[src/rtl/ctl_seq.sv]
// rtl/ctl_seq.sv - multi-cycle control sequencer driving the register bank write port
//
// Ports:
//   clk, rst        clock and asynchronous active-high reset
//   op_valid/ready  op handshake; ctl_op, reg_sel, src_sel, imm sampled on accept
//   bus_in/valid    narrow data beats for CTL_BUS_LOAD, little-endian
//   regbank_rsel    bank read select; regbank_valin returns one cycle later
//   regbank_we/sel/valout  bank write port; we is a single-cycle pulse
//   busy            sequencer is not idle
//   err_illegal     one-cycle pulse after an unknown opcode is accepted
module ctl_seq #(
    parameter int DATA_W = 64,
    parameter int SEL_W  = 6,
    parameter int OP_W   = 8,
    parameter int BUS_W  = 8,
    parameter logic [OP_W-1:0] CTL_NOP      = 8'h00,
    parameter logic [OP_W-1:0] CTL_LOAD_IMM = 8'h01,
    parameter logic [OP_W-1:0] CTL_MOV      = 8'h02,
    parameter logic [OP_W-1:0] CTL_BUS_LOAD = 8'h03
) (
    input  logic              clk,
    input  logic              rst,
    input  logic              op_valid,
    output logic              op_ready,
    input  logic [OP_W-1:0]   ctl_op,
    input  logic [SEL_W-1:0]  reg_sel,
    input  logic [SEL_W-1:0]  src_sel,
    input  logic [DATA_W-1:0] imm,
    input  logic [BUS_W-1:0]  bus_in,
    input  logic              bus_valid,
    output logic [SEL_W-1:0]  regbank_rsel,
    input  logic [DATA_W-1:0] regbank_valin,
    output logic              regbank_we,
    output logic [SEL_W-1:0]  regbank_sel,
    output logic [DATA_W-1:0] regbank_valout,
    output logic              busy,
    output logic              err_illegal
);

    localparam int BEATS = DATA_W / BUS_W;
    localparam int CNT_W = (BEATS > 1) ? $clog2(BEATS) : 1;
    localparam logic [CNT_W-1:0] LAST_BEAT = CNT_W'(BEATS - 1);

    localparam logic [1:0] ST_IDLE    = 2'd0;
    localparam logic [1:0] ST_READ    = 2'd1;
    localparam logic [1:0] ST_COLLECT = 2'd2;
    localparam logic [1:0] ST_WRITE   = 2'd3;

    logic [1:0]               state;
    logic [SEL_W-1:0]         dst;
    logic [SEL_W-1:0]         rsel_q;
    logic [SEL_W-1:0]         sel_q;
    logic [DATA_W-1:0]        data;
    logic [DATA_W-1:0]        val_q;
    logic [CNT_W-1:0]         cnt;
    logic                     err_q;
    logic                     accept;
    logic                     mov_offer;
    logic [DATA_W+BUS_W-1:0]  shift_cat;

    assign op_ready  = (state == ST_IDLE);
    assign busy      = (state != ST_IDLE);
    assign accept    = op_valid && op_ready;
    assign mov_offer = accept && (ctl_op == CTL_MOV);

    // New beat enters at the top; after the last beat the first one sits in the low bits.
    assign shift_cat = {bus_in, data};

    // The bank read is synchronous, so the source select is passed through during
    // the accept cycle; the bank then returns the value in the READ cycle.
    assign regbank_rsel = mov_offer ? src_sel : rsel_q;

    // Write port shows the pending write during WRITE and holds the last write otherwise.
    assign regbank_we     = (state == ST_WRITE);
    assign regbank_sel    = (state == ST_WRITE) ? dst  : sel_q;
    assign regbank_valout = (state == ST_WRITE) ? data : val_q;
    assign err_illegal    = err_q;

    always_ff @(posedge clk or posedge rst) begin
        if (rst) begin
            state  <= ST_IDLE;
            dst    <= '0;
            rsel_q <= '0;
            sel_q  <= '0;
            data   <= '0;
            val_q  <= '0;
            cnt    <= '0;
            err_q  <= 1'b0;
        end else begin
            err_q <= 1'b0;
            case (state)
                ST_IDLE: begin
                    if (accept) begin
                        dst <= reg_sel;
                        case (ctl_op)
                            CTL_NOP: ;
                            CTL_LOAD_IMM: begin
                                data  <= imm;
                                state <= ST_WRITE;
                            end
                            CTL_MOV: begin
                                rsel_q <= src_sel;
                                state  <= ST_READ;
                            end
                            CTL_BUS_LOAD: begin
                                cnt   <= '0;
                                data  <= '0;
                                state <= ST_COLLECT;
                            end
                            default: err_q <= 1'b1;
                        endcase
                    end
                end
                ST_READ: begin
                    data  <= regbank_valin;
                    state <= ST_WRITE;
                end
                ST_COLLECT: begin
                    if (bus_valid) begin
                        data <= shift_cat[DATA_W+BUS_W-1:BUS_W];
                        cnt  <= cnt + CNT_W'(1);
                        if (cnt == LAST_BEAT) begin
                            state <= ST_WRITE;
                        end
                    end
                end
                ST_WRITE: begin
                    sel_q <= dst;
                    val_q <= data;
                    state <= ST_IDLE;
                end
                default: state <= ST_IDLE;
            endcase
        end
    end

endmodule

[config.mk]
export PLATFORM = asap7
export DESIGN_NAME = ctl_seq
export DESIGN_NICKNAME = d
export VERILOG_FILES = /design/src/rtl/ctl_seq.sv
export SDC_FILE = /design/constraint.sdc
export NUM_CORES = 1
export LEC_CHECK = 0
export ABC_AREA = 1
export BUFFER_PORTS_ARGS = -buffer_cell BUFx2_ASAP7_75t_R
export CORE_ASPECT_RATIO = 0.9
export CORE_MARGIN = 0.5
export CORE_UTILIZATION = 30
export CORNER = TC
export CTS_CLUSTER_DIAMETER = 10
export DETAILED_ROUTE_END_ITERATION = 7
export PLACE_DENSITY_LB_ADDON = 0.12
export SLEW_MARGIN = 20
export SYNTH_ARGS = -nofsm -noshare
export SYNTH_HDL_FRONTEND = slang
export SYNTH_SLANG_ARGS = --single-unit
[constraint.sdc]
# times in ps, capacitances in fF
create_clock -name clk -period 640 [get_ports clk]
set_clock_uncertainty 20 [all_clocks]
set_input_delay 96 -clock clk [delete_from_list [all_inputs] [get_ports clk]]
set_output_delay 96 -clock clk [all_outputs]
set_load 1 [all_outputs]
# Yosys cells after proc, flatten, opt, wreduce, memory -nomap -nowiden
# Index checks and enable logic that the tools add are counted.
dict set report totals {
  wordCells 54
  register_bits 152
}
dict set report op_classes {
  reduce_logical 13
  n_mux 19
  n_addsub 1
  eq_ne 13
}
# operator n
set ops {}
lappend ops {{$mux 64} 3}
lappend ops {{$pmux 64 s3} 1}
lappend ops {{$pmux 64 s2} 1}
lappend ops {{$eq 8x2->1 const B} 2}
lappend ops {{$mux 6} 2}
lappend ops {{$reduce_and 4->1} 3}
lappend ops {{$mux 3} 3}
lappend ops {{$eq 8x1->1 const B} 1}
lappend ops {{$logic_not 8->1} 1}
lappend ops {{$pmux 2 s4} 1}
lappend ops {{$mux 2} 3}
lappend ops {{$pmux 2 s3} 1}
lappend ops {{$pmux 3 s2} 1}
lappend ops {{$eq 2x2->1 const B} 2}
lappend ops {{$ne 2x1->1 const B} 2}
lappend ops {{$ne 2x2->1 const B} 2}
lappend ops {{$ne 4x1->1 const B} 1}
lappend ops {{$reduce_bool 2->1} 2}
lappend ops {{$reduce_or 4->1} 1}
lappend ops {{$add 3x1->3 const B} 1}
lappend ops {{$eq 3x3->1 const B} 1}
lappend ops {{$mux 1} 3}
lappend ops {{$ne 3x1->1 const B} 1}
lappend ops {{$reduce_and 3->1} 1}
lappend ops {{5 further kinds} 6}

# Depth between registers and ports, before layout
# Gate-level depths: netlist of the first run.
dict set report logic_depth {
  depth_word 5
  mapped_depth 10
  depth_no_buf 8
}

# Worst setup path before layout of the first run
# Ideal clock, no wire load.
dict set report synth_path {
  kind {input-to-output}
  start {input op_valid}
  end {output regbank_rsel[0]}
  n_path_buf 1
  t_required_ps 524.0
  setup_slack_ps 288.1
  path_stages 5
  arrival_ps 235.9
  cell_sequence {AND3x2 > INVx2 > OR3x1 > BUFx2 > OAI21x1}
}
dict set report synth_via {
  elab_chain_cells 3
}
# element line_no
set synth_rtl {}
lappend synth_rtl {{from (decl)} 23} ;# input logic op_valid,
lappend synth_rtl {{$logic_and 1x1->1} 63} ;# assign accept = op_valid && op_ready;
lappend synth_rtl {{$logic_and 1x1->1} 64} ;# assign mov_offer = accept && (ctl_op == CTL_MOV);
lappend synth_rtl {{$mux 6} 71} ;# assign regbank_rsel = mov_offer ? src_sel : rsel_q;
lappend synth_rtl {{to (decl)} 31} ;# output logic [SEL_W-1:0] regbank_rsel,
# Every way passes these cells.

# Final worst setup path of the first run
dict set report layout_path {
  start {register state[0]}
  end {output regbank_valout[23]}
}
dict set report layout_via {
  elab_chain_cells 2
}
# element line_no
set layout_rtl {}
lappend layout_rtl {{from (decl)} 49} ;# logic [1:0] state;
lappend layout_rtl {{from (signal assigned)} 81} ;# state <= ST_IDLE;
lappend layout_rtl {{from (signal assigned)} 99} ;# state <= ST_WRITE;
lappend layout_rtl {{from (signal assigned)} 103} ;# state <= ST_READ;
lappend layout_rtl {{$eq 2x2->1} 76} ;# assign regbank_valout = (state == ST_WRITE) ? data : val_q;
lappend layout_rtl {{$mux 64} -}
lappend layout_rtl {{to (decl)} 35} ;# output logic [DATA_W-1:0] regbank_valout,
# Every way passes these cells.

==> results of run 1 <==
## layout make-up
cell class | instances | share of cell area [%]
clock buffers | 23 | 3.79
clock inverters | 8 | 0.421
inverters | 91 | 2.49
multi-input cells | 604 | 40.6
flip-flops and latches | 152 | 33.9
well taps | 150 | 2.58
tie cells | 152 | 3.91
repair buffers | 261 | 12.3
## state kept, by name, indices dropped and copies added (netlist names)
name,cells
val_q,64
sel_q,6
cnt,3
dst,6
state,2
data,64
err_illegal,1
rsel_q,6
## cells in the final DEF, fill, tap and decap left out, types with 7 or more instances in the layout
| cell type | count |
|---|---|
| NAND2x1 | 81 |
| INVx1 | 85 |
| DFFASRHQNx1 | 152 |
| OAI21x1 | 151 |
| BUFx16f | 17 |
| AO21x1 | 76 |
| NOR2x1 | 87 |
| NAND2x2 | 122 |
| BUFx6f | 7 |
| TIEHIx1 | 152 |
| AOI22x1 | 64 |
| BUFx2 | 240 |
| INVx4 | 8 |
| BUFx3 | 9 |
## layer usage
layer  up-vias  global-route usage [%]  part of all wire [%]
M1        3537                       -                     -
M2        5380                    19.8                    42
M3         422                    15.7                    47
M4         171                    3.20                   6.6
M5           4                    3.33                   4.6
M6           2                       0                     0
M7           -                       0                     0
## final timing paths
kind,startpoint,slack [ps],depth (start not counted),to
max in group asynchronous,rst,416,5,data[61]
max,state[0],81,7,regbank_valout[23]
min in group asynchronous,rst,19,3,val_q[38]
min,src_sel[0],14,3,rsel_q[0]
max reg2reg,state[0],213,6,data[37]
min reg2reg,dst[1],38,1,sel_q[1]
## worst register-to-register path, stage by stage (launching register included)
cell and delay [ps]:
DFFASRHQNx1 96, INVx4 32, NAND2x2 33, NAND3x2 68, BUFx3 86, OAI21x1 51, NAND2x2 18
## power by group through the flow
stage                     clock network (mW)  registers, mW  logic [mW]
after floorplan                            0          0.495       0.978
after global placement                     0          0.504        1.12
after detailed placement                   0          0.503        1.12
after CTS                              0.357          0.498        1.12
after global routing                   0.366          0.504        1.19
final                                  0.350          0.497        1.12
## kinds of logic (layout without fill, tap and decap cells)
| kind of cell | Yosys count | after routing |
|---|---|---|
| flip-flops | 152 | 152 |
| AO/OA/AOI/OAI | 296 | 296 |
| other | 1 | 152 |
| XOR/XNOR | 1 | 1 |
| AND/OR/NAND/NOR | 307 | 307 |
| buffers and inverters | 157 | 383 |
## metrics by stage
stage | cells | instance area (um2)
6_report | 1441 | 170
5_1_grt | 1441 | 170
4_1_cts | 1437 | 169
3_5_place_dp | 1406 | 161
3_3_place_gp | 1406 | 161
2_1_floorplan | 1065 | 144
==> metrics.txt, run 1 <==
Via density 6.60; utilization after layout 37.2%; CP Max Fanout 47; synthesized cell area 138 um2; Placer Congestion 0.550; leakage power 116 nW; area growth from synthesis to layout 23.4%; H-tree levels 4; Setup TNS Final 0 ps; Slowest-stage cell, CP DFFASRHQNx1; Residual DRC 0; max-slew violations 0; XOR/XNOR share of the synthesized area 0.116%; Pwr per Cell Area 11600 nW/um2; Hold WC Path Type input pin to flop; total power 1.96 mW; P_int 1.07 mW; multi-input logic area 68.9 um2; slowest stage delay, CP 96 ps; vias in the first global route 8996; latest clock arrival within the worst-skew pair 83 ps; number of CTS-inserted buffers 17; Resized cells post-CTS 0; crit end category output pin; gr ovfl total 0; DR WL/cell 2.34 um; setup violators final 0; Die Y 21.3 um; fin crit period 559 ps; 1st-iter DRT viols 210; # fillers 2308; worst path required time 524 ps; Slew @ Worst Pin 200 ps; site row count 75; Antenna diodes 0; Die Area 503 um2; cell count after synthesis 914; Synthesis Warnings 1; Psw 0.893 mW; Initial Util 30.2%; cell mode on critical path INVx4; slew margin rel. 37.5%; CORE AREA 456 um2; clk buf depth 2; Synth area leader DFFASRHQNx1; Comb pwr share 56.9%; status finished clean; FF+latch area 57.6 um2; Final HPWL DP 2.40 mm; Switching Fraction 45.5%; Max IR drop VDD 2.30 mV; cts hold-fix bufs 0; most numerous cell in the Yosys netlist DFFASRHQNx1; largest cells by area after synthesis DFFASRHQNx1 (42%), NAND2x2 (13%), OAI21x1 (13%); largest net degree at the start of global routing 88; Final Hold Slack 13.8 ps; clock sinks 152; simple-gate share of the synthesized area 25.1%; fmax 1.79 GHz; Clock Power Share 17.8%; Worst Setup Start Kind flop; Post-Syn Area per Cell 0.151 um2; DRT Wirelength 3.38 mm; CTS tree built; register share of total power 25.3%; MaxCap Viol Count 0; post-synthesis compound-gate area fraction 24.8%; ys flop type DFFASRHQNx1; wl on M2 1.41 mm; arrival time of the worst setup path 443 ps; most instantiated cells after synthesis DFFASRHQNx1 (152), OAI21x1 (151), NAND2x2 (122); WL M3 1.58 mm; Clock transition at path regs 13 ps; share of cells above drive strength 1 33.7%; Seq cells post-synth 152; first-pass GRT wire length 5.14 mm; critical path cell sequence INVx4, NAND2x2, INVx4, BUFx6f, NOR2x1, AO21x1, BUFx2; Routed M4 length 223 um; root buf cell BUFx8; First-pass DRT Iterations 3; post-route setup slack 80.7 ps; RSZ-0062 raised after global routing false; port bufs 239; Post-CTS Setup Bufs 0; Buf+Inv Stages, Crit Path 4; post-synthesis adder-cell area fraction 0%; via count 9516; IO Count 240; nets 1439; Die Span X 23.6 um; DRT antenna net count 0; Total GRT Usage 8.49%; Yosys top cell area share 41.9%; largest family of logic cells by synthesized area simple AND/OR/NAND/NOR gates; Place WS 171 ps; critical path type flop to output pin; Final period util 87.4%; Seq/Total Area, Yosys 41.9%; FFs w/ async S/R, synth 100%; Final Hold Viols 0; dominant delay contributor by cell family on the critical path buffers and inverters; synth unique cells 29
(Power assumes the default switching activity.)
==> run 2: changes to the inputs <==
--- a/config.mk
+++ b/config.mk
@@ -14,6 +14,7 @@
 export CTS_CLUSTER_DIAMETER = 10
 export DETAILED_ROUTE_END_ITERATION = 7
 export PLACE_DENSITY_LB_ADDON = 0.12
+export RECOVER_POWER = 50
 export SLEW_MARGIN = 20
 export SYNTH_ARGS = -nofsm -noshare
 export SYNTH_HDL_FRONTEND = slang
==> run 2 against run 1 <==
- the run now ends with max-slew violations unresolved
- utilization shrank 0.18 points
- global-route usage unchanged
- first-iteration DRC count increased by 7.1%
- critical path type unchanged
- register-to-register slack about the same
- non-clock buffer count is the same
- routed wire length increased by 0.21%
- power barely moved
- worst hold slack hardly changed
- largest cell class unchanged
- die area unchanged
- largest power group unchanged
- via count grew 0.17%
- cell area decreased by 0.49%
==> metrics.txt, run 2 (synthesized netlist as in run 1, its figures left out) <==
Pwr per Cell Area 11600 nW/um2 (+0.48%); slew margin rel. -13.9% (-51 points); via count 9532 (+0.17%); Final Hold Viols 0 (unchanged); utilization after layout 37.1% (-0.18 points); critical path cell sequence AND3x1, INVx1, OR3x1, OAI21x1, BUFx2; share of cells above drive strength 1 33.5% (-0.23 points); critical path type flop to output pin; IO Count 240 (unchanged); First-pass DRT Iterations 3 (unchanged); reg-to-reg endpoint data[37]; area growth from synthesis to layout 22.7%; nets 1439 (unchanged); max-slew violations 63 (+63); r2r setup slk 214 ps (about the same); DRT Wirelength 3.38 mm (+0.21%); Final HPWL DP 2.40 mm (unchanged); worst path required time 524 ps (about the same); Total GRT Usage 8.49% (unchanged); Initial Util 30.2% (unchanged); Placer Congestion 0.550 (unchanged); DRT antenna net count 0 (unchanged); top flop regs data: 64 flops, val_q: 64 flops; Worst Setup Start Kind flop; Max IR drop VDD 2.30 mV (-0.22%); crit end category output pin; commonest non-fill, non-tap cell in the layout BUFx2; WL M3 1.58 mm (-0.19%); root buf cell BUFx8; violated checks max-slew violations; H-tree levels 4 (unchanged); 1st-iter DRT viols 225 (+7.1%); FF-to-FF Start state[0]; Slew @ Worst Pin 364 ps (+164 ps); crit path from state[1]; Buf+Inv Stages, Crit Path 2 (-2); Via density 6.61 (+0.17%); Setup TNS Final 0 ps (unchanged); Routed M4 length 223 um (unchanged); critical path depth 5 (-2); Setup crit end regbank_rsel[2]; RSZ-0062 raised after global routing false; # fillers 2315 (+0.30%); Slowest-stage cell, CP DFFASRHQNx1; multi-input logic area 68.9 um2 (about the same); dominant delay contributor by cell family on the critical path simple AND/OR/NAND/NOR gates; clk buf depth 2 (unchanged); Clock transition at path regs 13 ps (about the same); number of CTS-inserted buffers 17 (unchanged); CORE AREA 456 um2 (unchanged); Final period util 89.5% (+2.1 points); Die Area 503 um2 (unchanged); CTS tree built; first-pass GRT wire length 5.14 mm (unchanged); commonest cells after routing, fill and taps aside BUFx2 (244), DFFASRHQNx1 (152), TIEHIx1 (152); fin crit period 573 ps (+13.6 ps); latest clock arrival within the worst-skew pair 83 ps (about the same); Antenna diodes 0 (unchanged); slowest stage delay, CP 97 ps (about the same); clock sinks 152 (unchanged); Hold WC Path Type input pin to flop; Die Span X 23.6 um (unchanged); Residual DRC 0 (unchanged); port bufs 239 (unchanged); MaxCap Viol Count 0 (unchanged); wl on M2 1.42 mm (+0.78%); fmax 1.75 GHz (-2.4%); worst r2r path cells 6 (unchanged); site row count 75 (unchanged); arrival time of the worst setup path 457 ps (+14 ps); vias in the first global route 8996 (unchanged); DR WL/cell 2.35 um (+0.21%); total power 1.96 mW (about the same); leakage power 114 nW (-1.3%); FF+latch area 57.6 um2 (unchanged); status finished with violations; CP Max Fanout 14 (-70%); Die Y 21.3 um (unchanged); setup violators final 0 (unchanged); gr ovfl total 0 (unchanged); largest net degree at the start of global routing 88 (unchanged)
-- run 2: cell types whose count changed in the layout (fill, tap and decap cells not counted) --
cell / delta
AND3x2: -1
BUFx2: +4
BUFx3: -1
AND3x1: +1
BUFx16f: -1
BUFx10: -1
BUFx24: -1
INVx2: -1
INVx1: +2
INVx4: -1
-- run 2: worst reg2reg max path: cells and delay by family (launching register included) --
family	cells	stage delay [ps]
AND/OR/NAND/NOR	3	119
buffers and inverters	2	118
flip-flops	1	96
AO/OA/AOI/OAI	1	51
-- run 2: repair_timing --
item | in CTS | in global routing
hold buffers | 0 | 1
setup buffers | 0 | 0
resized for setup | 0 | 0
endpoints found under the hold margin | 0 | 1
-- run 2: power by group --
part | internal (mW) | switching [mW]
Clock | 0.217 | 0.132
Sequential | 0.446 | 0.0518
Combinational | 0.407 | 0.709
-- run 2: worst min path at each step --
stage | depth (start not counted) | startpoint | slack (ps) | end
finish | 3 | src_sel[0] | 14 | rsel_q[0]
global route | 3 | src_sel[0] | 8 | rsel_q[0]
CTS | 3 | src_sel[3] | 7 | rsel_q[3]
detailed placement | 1 | dst[3] | 41 | sel_q[3]
global placement | 1 | cnt[2] | 41 | cnt[2]
floorplan | 1 | cnt[2] | 39 | cnt[2]
-- run 2: metal layers --
| metal | global-route usage, % | share of wire (%) | up-vias |
|---|---|---|---|
| M7 | 0 | 0 | - |
| M6 | 0 | 0 | 2 |
| M5 | 3.33 | 4.6 | 4 |
| M4 | 3.20 | 6.6 | 169 |
| M3 | 15.7 | 47 | 425 |
| M2 | 19.8 | 42 | 5395 |
| M1 | - | - | 3537 |
-- run 2: layout make-up --
| type | instances | share of cell area [%] |
|---|---|---|
| clock buffers | 23 | 3.81 |
| clock inverters | 8 | 0.423 |
| inverters | 91 | 2.47 |
| multi-input cells | 604 | 40.8 |
| flip-flops and latches | 152 | 34.1 |
| well taps | 150 | 2.59 |
| tie cells | 152 | 3.93 |
| repair buffers | 261 | 11.9 |
-- run 2: through the flow --
stage	worst slack, ps	instances	hold slack [ps]	instance area, um2
6_report	67.1	1441	13.8	169
5_1_grt	41.5	1441	8.41	169
4_1_cts	77.9	1437	7.35	169
3_5_place_dp	171	1406	40.8	161
3_3_place_gp	174	1406	40.7	161
2_1_floorplan	112	1065	39.4	144
==> run 3: changes to the inputs <==
--- a/config.mk
+++ b/config.mk
@@ -13,7 +13,6 @@
 export CORNER = TC
 export CTS_CLUSTER_DIAMETER = 10
 export DETAILED_ROUTE_END_ITERATION = 7
-export PLACE_DENSITY_LB_ADDON = 0.12
 export RECOVER_POWER = 50
 export SLEW_MARGIN = 20
 export SYNTH_ARGS = -nofsm -noshare
==> run 3 against run 2 <==
- critical path depth unchanged
- count of clock-buffer cells in the layout grew 1
- cell area increased by 0.29%
- sequential cell count is the same
- final cell count about the same
- non-clock buffer count stayed put
- power hardly changed
- the flow still finishes with violations (max-slew violations)
- utilization rose by 0.11 points
- fmax rose by 0.60%
==> metrics.txt, run 3 (synthesized netlist as in run 1, its figures left out) <==
first-pass GRT wire length 5.03 mm (-2.2%); via count 9595 (+0.66%); slew margin rel. -26.8% (-13 points); Final period util 89.0% (-0.53 points); CP Max Fanout 14 (unchanged); CORE AREA 456 um2 (unchanged); Psw 0.894 mW (+0.14%); top flop regs data: 64 flops, val_q: 64 flops; register share of total power 25.4% (about the same); arrival time of the worst setup path 454 ps (-3 ps); reg-to-reg endpoint data[32]; IO Count 240 (unchanged); Clock Power Share 17.5% (-0.3 points); CTS tree built; r2r setup slk 191 ps (-23 ps); commonest cells after routing, fill and taps aside BUFx2 (246), DFFASRHQNx1 (152), TIEHIx1 (152); RSZ-0062 raised after global routing false; Setup TNS Final 0 ps (unchanged); Antenna diodes 0 (unchanged); Slew @ Worst Pin 406 ps (+41.4 ps); largest net degree at the start of global routing 79 (-10%); Die Y 21.3 um (unchanged); clk buf depth 2 (unchanged); FF-to-FF Start state[1]; Placer Congestion 0.559 (+1.7%); leakage power 116 nW (+1.3%); total power 1.96 mW (about the same); Die Area 503 um2 (unchanged); worst r2r path cells 7 (+1); vias in the first global route 8995 (-0.011%); Max IR drop VDD 3.41 mV (+48%); nets 1439 (unchanged); root buf cell BUFx8; Final HPWL DP 2.36 mm (-1.6%); fin area 169 um2 (+0.29%); Worst Setup Start Kind flop; max-slew violations 79 (+25%); DRT antenna net count 0 (unchanged); MaxCap Viol Count 0 (unchanged); crit end category output pin; First-pass DRT Iterations 4 (+1); site row count 75 (unchanged); 1st-iter DRT viols 171 (-24%); Placed Area 162 um2 (+0.40%); number of CTS-inserted buffers 17 (unchanged); DR WL/cell 2.29 um (-2.4%); H-tree levels 4 (unchanged); Pwr per Cell Area 11600 nW/um2 (-0.24%); status finished with violations; share of cells above drive strength 1 33.4% (about the same); port bufs 239 (unchanged); Clock transition at path regs 14 ps (about the same); Comb pwr share 57.1% (+0.2 points); P_int 1.07 mW (about the same); Initial Util 30.2% (unchanged); Via density 6.65 (+0.59%); clock sinks 152 (unchanged); Hold WC Path Type input pin to async pin; Total GRT Usage 8.26% (-0.24 points); DRT Wirelength 3.30 mm (-2.4%); violated checks max-slew violations; setup violators final 0 (unchanged); fmax 1.76 GHz (+0.60%); fin crit period 570 ps (-3.39 ps); gr ovfl total 0 (unchanged); Post-CTS Setup Bufs 0 (unchanged); Die Span X 23.6 um (unchanged); Switching Fraction 45.5% (about the same); latest clock arrival within the worst-skew pair 84 ps (about the same); # fillers 2203 (-4.8%); worst path required time 524 ps (about the same); critical path type flop to output pin; Final Hold Viols 0 (unchanged); Residual DRC 0 (unchanged); commonest non-fill, non-tap cell in the layout BUFx2; area growth from synthesis to layout 23.1%
run 3: cell count changes in the layout (fill, tap and decap cells not counted), sizes merged:
cell / previous run / this run
BUF: 284 / 285
run 3: final cells by class:
class	instances	area, um2	share of cell area [%]
multi-input cells	604	68.8	40.6
repair buffers	261	20.8	12.3
inverters	91	4.17	2.46
tie cells	152	6.65	3.92
clock inverters	8	0.714	0.422
well taps	150	4.37	2.58
clock buffers	24	6.34	3.74
flip-flops and latches	152	57.6	34.0
run 3: timing repair:
action,CTS,global route
resized for setup,0,0
hold buffers,0,1
hold endpoints to repair,0,2
endpoints found under the setup margin,0,0
run 3: power by group through the flow:
stage | logic (mW) | clock network, mW | registers [mW]
2_1_floorplan | 0.978 | 0 | 0.495
3_3_place_gp | 1.12 | 0 | 0.504
3_5_place_dp | 1.13 | 0 | 0.503
4_1_cts | 1.13 | 0.351 | 0.499
5_1_grt | 1.19 | 0.361 | 0.504
6_report | 1.12 | 0.344 | 0.498
run 3: worst max path at each step:
stage	startpoint	to	slack (ps)	cells after the start
2_1_floorplan	rst	cnt[0]	112	1
3_3_place_gp	state[0]	regbank_valout[19]	177	7
3_5_place_dp	state[0]	regbank_valout[33]	166	7
4_1_cts	state[0]	regbank_valout[25]	73	7
5_1_grt	state[1]	regbank_rsel[1]	48	5
6_report	state[1]	regbank_rsel[4]	70	5
run 3: worst max-delay path: stages, from the launching register on:
cell and delay [ps]:
DFFASRHQNx1 94, AND3x1 90, INVx1 72, OR3x1 65
OAI21x1 24, BUFx2 24
run 3: per-stage QoR:
step	instances	setup WS (ps)	util (%)	hold WS, ps
4_1_cts	1438	72.8	37.1	6.45
3_5_place_dp	1406	166	35.5	40.8
6_report	1442	70.5	37.2	9.38
5_1_grt	1442	48.5	37.2	2.55
2_1_floorplan	1065	112	-	39.4
3_3_place_gp	1403	177	35.4	40.7
run 3: layer usage:
layer | GRT usage [%] | vias up | routed length [um]
M1 | - | 3538 | -
M2 | 19.5 | 5358 | 1330
M3 | 15.1 | 524 | 1550
M4 | 3.07 | 173 | 279
M5 | 3.23 | 2 | 149
M6 | 0 | 0 | 0
M7 | 0 | - | 0
